--- config.mk ---
export PLATFORM = ihp-sg13g2
export DESIGN_NAME = mux_scan_ctrl_flat
export DESIGN_NICKNAME = d
export VERILOG_FILES = /design/src/rtl/mux_scan_ctrl_pkg.sv /design/src/rtl/mux_scan_ctrl_if.sv /design/src/rtl/mux_scan_ctrl_next_ch.sv /design/src/rtl/mux_scan_ctrl.sv /design/src/flat_wrapper.sv
export SDC_FILE = /design/constraint.sdc
export NUM_CORES = 1
export LEC_CHECK = 0
export BUFFER_PORTS_ARGS = -buffer_cell sg13g2_buf_4
export CORE_AREA = 18 18 81 84
export CTS_CLUSTER_DIAMETER = 50
export DETAILED_ROUTE_END_ITERATION = 10
export DIE_AREA = 0 0 99 102
export PLACE_DENSITY = 0.74
export SLEW_MARGIN = 10
export SYNTH_ARGS = -nofsm -noshare
export SYNTH_HDL_FRONTEND = slang
export SYNTH_HIERARCHICAL = 1
export SYNTH_SLANG_ARGS = --single-unit
--- constraint.sdc ---
create_clock -name clk -period 1.7 [get_ports clk]
set_input_delay 0.085 -clock clk [delete_from_list [all_inputs] [get_ports clk]]
set_output_delay 0.085 -clock clk [all_outputs]
set_load 0.05 [all_outputs]
--- src/rtl/mux_scan_ctrl_pkg.sv ---
// -----------------------------------------------------------------------------
// mux_pkg
// Shared definitions for the 4:1 mux scan controller:
//   - state_e : FSM state encoding (IDLE=0, SCAN=1, DONE=2)
//   - CH_A..CH_D : channel indices as they appear on {s1,s0}
// -----------------------------------------------------------------------------
package mux_pkg;

    typedef enum logic [1:0] {
        IDLE = 2'd0,
        SCAN = 2'd1,
        DONE = 2'd2
    } state_e;

    localparam logic [1:0] CH_A = 2'd0;
    localparam logic [1:0] CH_B = 2'd1;
    localparam logic [1:0] CH_C = 2'd2;
    localparam logic [1:0] CH_D = 2'd3;

endpackage

--- src/rtl/mux_scan_ctrl_if.sv ---
// -----------------------------------------------------------------------------
// mux_scan_ctrl_if
// Bundles the scan request, mux observation and result signals of
// mux_scan_ctrl.
//   start   : scan request (master -> slave)
//   mask    : 4-bit channel enable, bit i = mux input i
//   dwell   : cycles per channel, 0 behaves as 1
//   mux_out : output of the mux being scanned
//   s0, s1  : mux select, channel = {s1,s0}
//   busy    : scan in progress (SCAN and DONE)
//   done    : one-cycle completion pulse
//   samples : captured mux_out per channel
// Modports: master = requester/mux side, slave = controller side.
// -----------------------------------------------------------------------------
interface mux_scan_ctrl_if #(
    parameter int DWELL_W = 4
);
    logic               start;
    logic [3:0]         mask;
    logic [DWELL_W-1:0] dwell;
    logic               mux_out;
    logic               s0;
    logic               s1;
    logic               busy;
    logic               done;
    logic [3:0]         samples;

    modport master (
        output start, mask, dwell, mux_out,
        input  s0, s1, busy, done, samples
    );

    modport slave (
        input  start, mask, dwell, mux_out,
        output s0, s1, busy, done, samples
    );
endinterface

--- src/rtl/mux_scan_ctrl_next_ch.sv ---
// -----------------------------------------------------------------------------
// mux_next_ch
// Purely combinational next-enabled-channel finder.
//   mask  : 4-bit channel enable
//   cur   : current channel index
//   nxt   : lowest set mask bit strictly above cur (cur when none)
//   valid : a higher set bit exists
// -----------------------------------------------------------------------------
module mux_next_ch
    import mux_pkg::*;
(
    input  logic [3:0] mask,
    input  logic [1:0] cur,
    output logic [1:0] nxt,
    output logic       valid
);

    // Scan from the top down so the lowest qualifying bit is the last write.
    always_comb begin
        nxt   = cur;
        valid = 1'b0;
        for (int i = 3; i >= 0; i--) begin
            if (mask[i] && (i > int'(cur))) begin
                nxt   = 2'(i);
                valid = 1'b1;
            end
        end
    end

endmodule

--- src/rtl/mux_scan_ctrl.sv ---
// -----------------------------------------------------------------------------
// mux_scan_ctrl
// Steps a 4:1 mux through the channels enabled in mask, holding each for
// 'dwell' cycles and (optionally) capturing mux_out on the last dwell cycle.
// Ports:
//   clk   : rising-edge clock
//   rst_n : asynchronous active-low reset
//   bus   : mux_scan_ctrl_if.slave (start/mask/dwell/mux_out in,
//           s0/s1/busy/done/samples out)
// Configuration macro: MUX_SCAN_CAPTURE_EN -- when defined, builds the
// samples capture register; otherwise samples reads 4'b0000 and mux_out is
// not observed. Select sequencing and busy/done timing do not depend on it.
// -----------------------------------------------------------------------------
module mux_scan_ctrl
    import mux_pkg::*;
#(
    parameter int DWELL_W = 4
) (
    input  logic            clk,
    input  logic            rst_n,
    mux_scan_ctrl_if.slave  bus
);

    state_e             state_q, state_d;
    logic [1:0]         ch_q, ch_d;
    logic [DWELL_W-1:0] cnt_q, cnt_d;
    logic [3:0]         mask_q, mask_d;
    logic [DWELL_W-1:0] dwell_q, dwell_d;

    logic [DWELL_W-1:0] dwell_eff;
    logic [1:0]         first_above;
    logic               first_above_vld;
    logic [1:0]         first_ch;
    logic               first_vld;
    logic [1:0]         nxt_ch;
    logic               nxt_vld;
    logic               last_dwell;

    assign dwell_eff = (bus.dwell == '0) ? DWELL_W'(1) : bus.dwell;

    // Lowest enabled channel of the incoming mask: channel A itself, or the
    // first set bit above it.
    mux_next_ch u_first (
        .mask  (bus.mask),
        .cur   (CH_A),
        .nxt   (first_above),
        .valid (first_above_vld)
    );
    assign first_ch  = bus.mask[CH_A] ? CH_A : first_above;
    assign first_vld = bus.mask[CH_A] | first_above_vld;

    mux_next_ch u_next (
        .mask  (mask_q),
        .cur   (ch_q),
        .nxt   (nxt_ch),
        .valid (nxt_vld)
    );

    // Counter is loaded with the latched dwell (never 0); <= guards a stray 0.
    assign last_dwell = (cnt_q <= DWELL_W'(1));

    always_comb begin
        state_d = state_q;
        ch_d    = ch_q;
        cnt_d   = cnt_q;
        mask_d  = mask_q;
        dwell_d = dwell_q;
        case (state_q)
            IDLE: begin
                if (bus.start) begin
                    mask_d  = bus.mask;
                    dwell_d = dwell_eff;
                    if (first_vld) begin
                        ch_d    = first_ch;
                        cnt_d   = dwell_eff;
                        state_d = SCAN;
                    end else begin
                        state_d = DONE;
                    end
                end
            end
            SCAN: begin
                if (last_dwell) begin
                    if (nxt_vld) begin
                        ch_d  = nxt_ch;
                        cnt_d = dwell_q;
                    end else begin
                        state_d = DONE;
                    end
                end else begin
                    cnt_d = cnt_q - DWELL_W'(1);
                end
            end
            DONE:    state_d = IDLE;
            default: state_d = IDLE;
        endcase
    end

    always_ff @(posedge clk or negedge rst_n) begin
        if (!rst_n) begin
            state_q <= IDLE;
            ch_q    <= CH_A;
            cnt_q   <= '0;
            mask_q  <= 4'b0000;
            dwell_q <= '0;
        end else begin
            state_q <= state_d;
            ch_q    <= ch_d;
            cnt_q   <= cnt_d;
            mask_q  <= mask_d;
            dwell_q <= dwell_d;
        end
    end

    assign bus.s0   = ch_q[0];
    assign bus.s1   = ch_q[1];
    assign bus.busy = (state_q != IDLE);
    assign bus.done = (state_q == DONE);

`ifdef MUX_SCAN_CAPTURE_EN
    logic [3:0] samples_q, samples_d;
    logic       cap_en;

    assign cap_en = (state_q == SCAN) && last_dwell;

    always_comb begin
        samples_d = samples_q;
        if (cap_en) begin
            samples_d[ch_q] = bus.mux_out;
        end
    end

    always_ff @(posedge clk or negedge rst_n) begin
        if (!rst_n) begin
            samples_q <= 4'b0000;
        end else begin
            samples_q <= samples_d;
        end
    end

    assign bus.samples = samples_q;
`else
    assign bus.samples = 4'b0000;
`endif

endmodule

--- src/flat_wrapper.sv ---
// flat-port wrapper written by rule: the top's interface ports become plain ports
module mux_scan_ctrl_flat import mux_pkg::*;
#(
    parameter int DWELL_W = 4
)
  (clk, rst_n, bus_start, bus_mask, bus_dwell, bus_mux_out, bus_s0, bus_s1, bus_busy, bus_done, bus_samples);
  mux_scan_ctrl_if #(.DWELL_W(DWELL_W)) bus_i ();
  input  logic clk;
  input  logic rst_n;
  input wire logic [$bits(bus_i.start)-1:0] bus_start;
  input wire logic [$bits(bus_i.mask)-1:0] bus_mask;
  input wire logic [$bits(bus_i.dwell)-1:0] bus_dwell;
  input wire logic [$bits(bus_i.mux_out)-1:0] bus_mux_out;
  output wire logic [$bits(bus_i.s0)-1:0] bus_s0;
  output wire logic [$bits(bus_i.s1)-1:0] bus_s1;
  output wire logic [$bits(bus_i.busy)-1:0] bus_busy;
  output wire logic [$bits(bus_i.done)-1:0] bus_done;
  output wire logic [$bits(bus_i.samples)-1:0] bus_samples;
  assign bus_i.start = bus_start;
  assign bus_i.mask = bus_mask;
  assign bus_i.dwell = bus_dwell;
  assign bus_i.mux_out = bus_mux_out;
  assign bus_s0 = bus_i.s0;
  assign bus_s1 = bus_i.s1;
  assign bus_busy = bus_i.busy;
  assign bus_done = bus_i.done;
  assign bus_samples = bus_i.samples;
  mux_scan_ctrl #(.DWELL_W(DWELL_W)) u_core (.clk(clk), .rst_n(rst_n), .bus(bus_i));
endmodule
=== Word-level counts from Yosys, hierarchy flattened ===
Cells that the tools add are included.

* Register bits: 16
* Input bits: 12
* Output and inout bits: 8
* Logic and storage cells: 60

* Add/subtract/negate cells: 1
* Order comparisons: 4
* Equal/unequal tests: 9
* Multiplexer cells: 29
* Bitwise gates (word level): 1
* Reductions and logical operators: 11

{| class="wikitable"
|+ Operator list
! cell !! number
|-
| 2-bit 2-to-1 mux || 15
|-
| 4-bit 2-to-1 mux || 5
|-
| 2-bit case mux with 2 select lines || 2
|-
| 4-bit case mux with 2 select lines || 1
|-
| 1-bit 2-to-1 mux || 6
|-
| 2-bit by 1-bit != test with 1-bit output, second input constant || 3
|-
| 6-bit AND reduction || 1
|-
| 2-bit > comparator, first input constant || 2
|-
| 4-bit by 1-bit less-or-equal comparator with 1-bit output, second input constant || 1
|-
| 4-bit logical NOT || 1
|-
| 2-bit != test, second input constant || 2
|-
| 4-bit != test, second input constant || 1
|-
| 4-bit AND reduction || 1
|-
| 2-bit nonzero test || 2
|-
| 4-bit by 1-bit subtractor with 4-bit output, second input constant || 1
|-
| 1-bit logical AND || 3
|-
| 3-bit by 2-bit != test with 1-bit output, second input constant || 1
|-
| 3-bit AND reduction || 1
|-
| 2-bit by 1-bit equality test with 1-bit output, second input constant || 1
|-
| 2-bit equality test, second input constant || 1
|-
| 1-bit by 2-bit > comparator with 1-bit output, first input constant || 1
|-
| 2-bit logical NOT || 1
|-
| 2-bit AND reduction || 1
|-
| 1-bit OR || 1
|}

=== Depth between registers and ports, before layout ===
Gate-level depths: netlist of the first run.

* Depth after elaboration: 8
* Gate-level depth with buffers: 8

=== Modules after synthesis ===
The synthesis of the first run kept the hierarchy.

{| class="wikitable"
|+ By module, submodules not included
! module !! times used !! cells each !! area each (sq um) !! seq. area each (sq um)
|-
| mux_scan_ctrl || 1 || 93 || 1,542.2 || 783.8
|-
| mux_next_ch || 2 || 10 || 90.7 || 0.0
|}

=== Worst setup path after synthesis of the first run ===
Ideal clock, no wire load.

* Path kind: register to register
* Start point: register u_core.ch_q[1]
* End point: register u_core.cnt_q[0]
* Library setup time: 0.126 ns
* Data arrival time: 0.916 ns
* Path slack: 0.658 ns
* Stages on the path, launching flop included: 8
* Buffers on the path: 0
* Cells stage by stage: dfrbpq_1 -> inv_2 -> a21oi_2 -> o21ai_1 -> nor2b_1 -> nor3_1 -> o21ai_1 -> nand3_1

* Cells in the longest elaborated chain, start to end: 7

{| class="wikitable"
|+ RTL lines
! item !! line !! text
|-
| start: declaration || mux_scan_ctrl.sv:25 || <nowiki>logic [1:0] ch_q, ch_d;</nowiki>
|-
| start signal: assignment || mux_scan_ctrl.sv:108 || <nowiki>ch_q <= ch_d;</nowiki>
|-
| 2-bit > comparator || mux_scan_ctrl_next_ch.sv:23 || <nowiki>if (mask[i] && (i > int'(cur))) begin</nowiki>
|-
| 1-bit logical AND || mux_scan_ctrl_next_ch.sv:23 ||
|-
| 1-bit 2-to-1 mux (2 in series) || mux_scan_ctrl_next_ch.sv:23 ||
|-
| 1-bit 2-to-1 mux * || mux_scan_ctrl_next_ch.sv:23 ||
|-
| via u_core.nxt_vld || mux_scan_ctrl.sv:36 || <nowiki>logic nxt_vld;</nowiki>
|-
| 3-bit by 2-bit != test with 1-bit output (no line) * || -- ||
|-
| 4-bit AND reduction (no line) * || -- ||
|-
| end signal: assignment || mux_scan_ctrl.sv:109 || <nowiki>cnt_q <= cnt_d;</nowiki>
|-
| end: declaration || mux_scan_ctrl.sv:26 || <nowiki>logic [DWELL_W-1:0] cnt_q, cnt_d;</nowiki>
|}

Mark *: on every way through the listed nets, which the timed path passes. The rest lies on a longest branch.
A chain may end at the register's enable or synchronous reset.

=== Final worst setup path of the first run ===
* Start point: register u_core.ch_q[1]
* End point: register u_core.ch_q[0]

* Cells in the longest elaborated chain, start to end: 7

{| class="wikitable"
|+ RTL lines
! item !! line
|-
| 2-bit > comparator || mux_scan_ctrl_next_ch.sv:23
|-
| 1-bit logical AND || mux_scan_ctrl_next_ch.sv:23
|-
| 1-bit 2-to-1 mux (2 in series) || mux_scan_ctrl_next_ch.sv:23
|-
| 1-bit 2-to-1 mux * || mux_scan_ctrl_next_ch.sv:23
|-
| via u_core.nxt_vld || mux_scan_ctrl.sv:36
|-
| 2-bit by 1-bit != test with 1-bit output (no line) * || --
|-
| 6-bit AND reduction (no line) * || --
|}

Mark *: on every way through the listed nets, which the timed path passes. The rest lies on a longest branch. The select of a mux whose other input is x is not followed.

==> metrics, run 1 <==
outcome finished clean; reg2reg setup slack 0.63 ns; gr ovfl total 0; maximum VDD drop around 7.1 mV; Metal4 wire length 216 µm; most frequent cells in the layout dfrbpq_1, buf_4, o21ai_1; share of layout cells above drive strength 1 20.6%; commonest non-fill, non-tap cell in the layout dfrbpq_1; Post-CTS Setup Bufs 0; Die H 102 µm; slowest stage delay, CP 0.22 ns; Hold WS 0.104 ns; min Tclk post-route 1.07 ns; hold_sp bus_dwell[2]; cts repair resizes 0; CP Capture Type flop; Core Area 4010 µm²; Hold Path Sink u_core/dwell_q[2]; Setup Skew 0.00448 ns; R2R depth 7; clock latency on the worst-skew pair 0.18 ns; cts bufs inserted 5; worst slew pin tran 0.239 ns; DRC viols 0; root buffer cell buf_2; Power Density a little over 800 nW/µm²; Startpoint Class flop; cell count after synthesis about 110; CTS sink cnt 15; vias in the first global route 807; # diodes 0; FMAX 0.931 GHz; clock-pin slew on the worst setup and hold paths 0.05 ns; pin count of the biggest net entering global routing 9; hold path depth 2; synth warn 6; CTS H-tree lvls 2; Setup violations, final 0; GP Congestion 0.489; RSZ-0062 raised after global routing no; Reg2Reg Capture Point u_core/ch_q[0]; Metal3 routed WL 1.14 mm; dpl cell area 1890 µm²; Post-CTS Hold Buffers 0; total wire length roughly 2.9 mm; HPWL after DPL 2.41 mm; # nets final 149; Initial Utilization 41.3%; Mapped Area 1660 µm²; area grow syn2layout 17.3%; final instance area 1940 µm²; CTS tree done; most frequent CP cell a21oi_2; Hold Path Class in2reg; initial antenna violation count 0; Port Buf Inserts 14; GRT Overall Usage under 10%; DR WL/cell 21.3 µm; initial drt markers 45; ANT nets after route 0; Setup TNS 0 ns; wl on Metal2 1.55 mm; num rows 17; CP cell instances inv_2 > a21oi_2 > o21ai_1 > nand2_1 > a21oi_2 > nor2_1 > a21oi_1; Buf/Inv on CP 1; first-pass GRT wire length around 4.8 mm; MaxCap Viol Count 0; slowest library cell on the worst path dfrbpq_1; Avg Cell Area, Syn 14.9 µm²; CTS Buffer Depth 2; worst r2r src u_core/ch_q[1]; WP data required 1.76 ns; Tap Count 0; max-slew violations 0; worst relative slew slack 90.5%; DIE WIDTH 99 µm; Die ar. around 10000 µm²; drt pass-1 iters 4; drt via density 5.88; max-fanout violation count 0; delay-heaviest family, CP compound AO/OA/AOI/OAI gates; Boundary Pins 20; via count 800; Setup CP Type reg2reg; Static Leak 137 nW; CP arrival 1.13 ns; Final period util a little over three fifths; Worst Path Max Fanout 5; Hold Fails Final Rpt 0
## report_power, final
group          switching (mW)  internal (mW)
Sequential              0.115          0.720
Clock                  0.0733         0.0596
Combinational           0.345          0.282
## layout make-up
type	instances	area [µm²]
fill	248	2070
multi-input combinational	78	804
sequential	15	735
timing repair buffer	17	225
tie	9	65.3
inverter	11	63.5
clock buffer	5	45.4
clock inverter	1	5.44
## per-layer routing
layer	up-vias	share of wire, %	global-route usage (%)
Metal3	34	39	6.35
Metal1	434	-	-
Metal4	0	7.5	0.564
Metal5	-	0	0
Metal2	332	53	11.8
## worst max-delay path by stage
| stage | start | end | slack, ns | depth (start not counted) |
|---|---|---|---|---|
| 2_1_floorplan | u_core/ch_q[1] | u_core/cnt_q[0] | 0.66 | 7 |
| 3_3_place_gp | u_core/ch_q[1] | u_core/cnt_q[3] | 0.68 | 7 |
| 3_5_place_dp | u_core/ch_q[1] | u_core/ch_q[0] | 0.65 | 7 |
| 4_1_cts | u_core/ch_q[1] | u_core/ch_q[0] | 0.62 | 7 |
| 5_1_grt | u_core/ch_q[1] | u_core/ch_q[0] | 0.49 | 7 |
| 6_report | u_core/ch_q[1] | u_core/ch_q[0] | 0.63 | 7 |
## sequential cells by signal (all words and copies together), names as in the netlist
name and count:
u_core/dwell_q 4, u_core/ch_q 2, u_core/mask_q 3, u_core/state_q 2, u_core/cnt_q 4
## metrics by stage
step,worst slack [ns],utilization (%),power (mW),std cells
2_1_floorplan,0.658,-,1.30,119
3_3_place_gp,0.679,47.2,1.44,130
3_5_place_dp,0.645,47.2,1.47,130
4_1_cts,0.625,48.5,1.60,136
5_1_grt,0.494,48.5,1.71,136
6_report,0.626,48.5,1.60,136
## worst reg2reg max path, stage by stage (launching register included)
cell	delay, ns
dfrbpq_1	0.22
inv_2	0.05
a21oi_2	0.06
o21ai_1	0.22
nand2_1	0.14
a21oi_2	0.13
nor2_1	0.06
a21oi_1	0.06
Note: power is estimated with default switching activity, not from simulation.
==> run 2: changes to the inputs <==
==> constraint.sdc (replaced) <==
create_clock -name clk -period 1.1 [get_ports clk]
set_input_delay 0.055 -clock clk [delete_from_list [all_inputs] [get_ports clk]]
set_output_delay 0.055 -clock clk [all_outputs]
set_load 0.05 [all_outputs]
==> run 2 against run 1 <==
  * Routed wire length is 6.6% higher
  * Combinational power is 61% higher
  * Clock skew is 0.0017 ns higher
==> metrics, run 2 (synthesis results as in run 1) <==
max-fanout violation count 0; via count 850; drt via density 6.16; Hold Fails Final Rpt 0; worst relative slew slack between 90 and 100%; Comb power frac 40.1%; drt pass-1 iters 4; Tap Count 0; Setup CP Type reg2reg; switch share between 30% and 40%; min Tclk post-route 0.997 ns; first-pass GRT wire length about 4.9 mm; MaxCap Viol Count 0; most frequent cells in the layout buf_4, o21ai_1, dfrbpq_1; max-slew violations 0; dpl cell area around 1900 µm²; Setup TNS 0 ns; ANT nets after route 0; share of power burned in registers roughly half; clock share of power 8.7%; Core Area 4010 µm²; CTS Buffer Depth 2; top flop regs u_core/cnt_q x4, u_core/dwell_q x4, u_core/mask_q x3; gr ovfl total 0; clock latency on the worst-skew pair 0.18 ns; pre-CTS WS 0.0293 ns; Boundary Pins 20; CP arrival 1.05 ns; HPWL after DPL 2.42 mm; CTS sink cnt 15; final core utilization roughly half; Hold Path Class in2reg; CTS tree done; GP Congestion 0.490; root buffer cell buf_2; DRC viols 0; cts bufs inserted 5; vias in the first global route 779; Port Buf Inserts 14; Placed Instances 130; Static Leak 137 nW; Final period util 90.6%; Power Density between 1000 and 1500 nW/µm²; Startpoint Class flop; share of layout cells above drive strength 1 22.5%; final instance area 1960 µm²; worst slew pin tran 0.232 ns; DR WL/cell 22.4 µm; fillers 245; initial drt markers 72; outcome finished clean; WP data required 1.16 ns; Worst Path Max Fanout 4; CP Capture Type flop; Internal 1.67 mW; total wire length 3.09 mm; Initial Utilization 41.3%; GRT Overall Usage under 10%; FMAX 1.00 GHz; Finished Layout Cells 138; pin count of the biggest net entering global routing 9; worst setup margin 0.103 ns; # diodes 0; Die ar. between 10000 and 15000 µm²; Setup Skew 0.00622 ns; CTS H-tree lvls 2; switching power 0.860 mW; # nets final ~150; DIE WIDTH 99 µm; Die H 102 µm; area grow syn2layout 18.5%; num rows 17; initial antenna violation count 0; maximum VDD drop around 9.6 mV; clock-pin slew on the worst setup and hold paths about 0.050 ns; Setup violations, final 0
[run 2: path summary, 6_finish.rpt]
kind | from | endpoint | slack, ns | cells after the start
setup / recovery | u_core/ch_q[1] | u_core/cnt_q[2] | 0.10 | 8
hold / removal | bus_dwell[3] | u_core/dwell_q[3] | 0.07 | 2
setup reg to reg | u_core/ch_q[1] | u_core/cnt_q[2] | 0.10 | 8
hold reg to reg | u_core/dwell_q[3] | u_core/dwell_q[3] | 0.32 | 1
max in group asynchronous | rst_n | u_core/cnt_q[2] | 0.71 | 2
min in group asynchronous | rst_n | u_core/mask_q[2] | 0.09 | 1
[run 2: critical path, cell delays in order (launching register included)]
cell and delay [ns]:
dfrbpq_2 0.22, inv_2 0.05, a21oi_2 0.08, o21ai_1 0.10, buf_2 0.10, nor3_1 0.13, nor2_2 0.08, o21ai_1 0.05
a22oi_1 0.07
[run 2: per-stage QoR]
| stage | hold WS [ns] | power, mW |
|---|---|---|
| 6_report | 0.0725 | 2.53 |
| 5_1_grt | 0.0506 | 2.69 |
| 4_1_cts | 0.0658 | 2.49 |
| 3_5_place_dp | 0.262 | 2.28 |
| 3_3_place_gp | 0.259 | 2.23 |
| 2_1_floorplan | 0.152 | 2.01 |
[run 2: routing by layer]
metal	global-route usage (%)	wire (µm)	vias to the layer above
Metal1	-	-	438
Metal3	6.39	1250	39
Metal4	0	202	0
Metal2	12.7	1640	373
Metal5	0	0	-
[run 2: power groups by stage]
stage | clock (mW) | sequential, mW | combinational, mW
final | 0.221 | 1.30 | 1.01
after global routing | 0.253 | 1.33 | 1.11
after CTS | 0.226 | 1.29 | 0.973
after detailed placement | 0 | 1.30 | 0.971
after global placement | 0 | 1.30 | 0.936
after floorplan | 0 | 1.30 | 0.704
[run 2: timing repair]
item                       CTS  global route
hold buffers                 0             0
setup endpoints to repair    0             6
setup buffers                0             2
gates resized for setup      0             1
[run 2: cell type report]
class,instances,area [µm²],area share [%]
clock inverters,1,5.44,0.277
flip-flops and latches,15,737,37.5
inverters,11,63.5,3.23
repair buffers,19,243,12.4
clock buffers,5,45.4,2.31
multi-input cells,78,804,40.9
tie cells,9,65.3,3.33
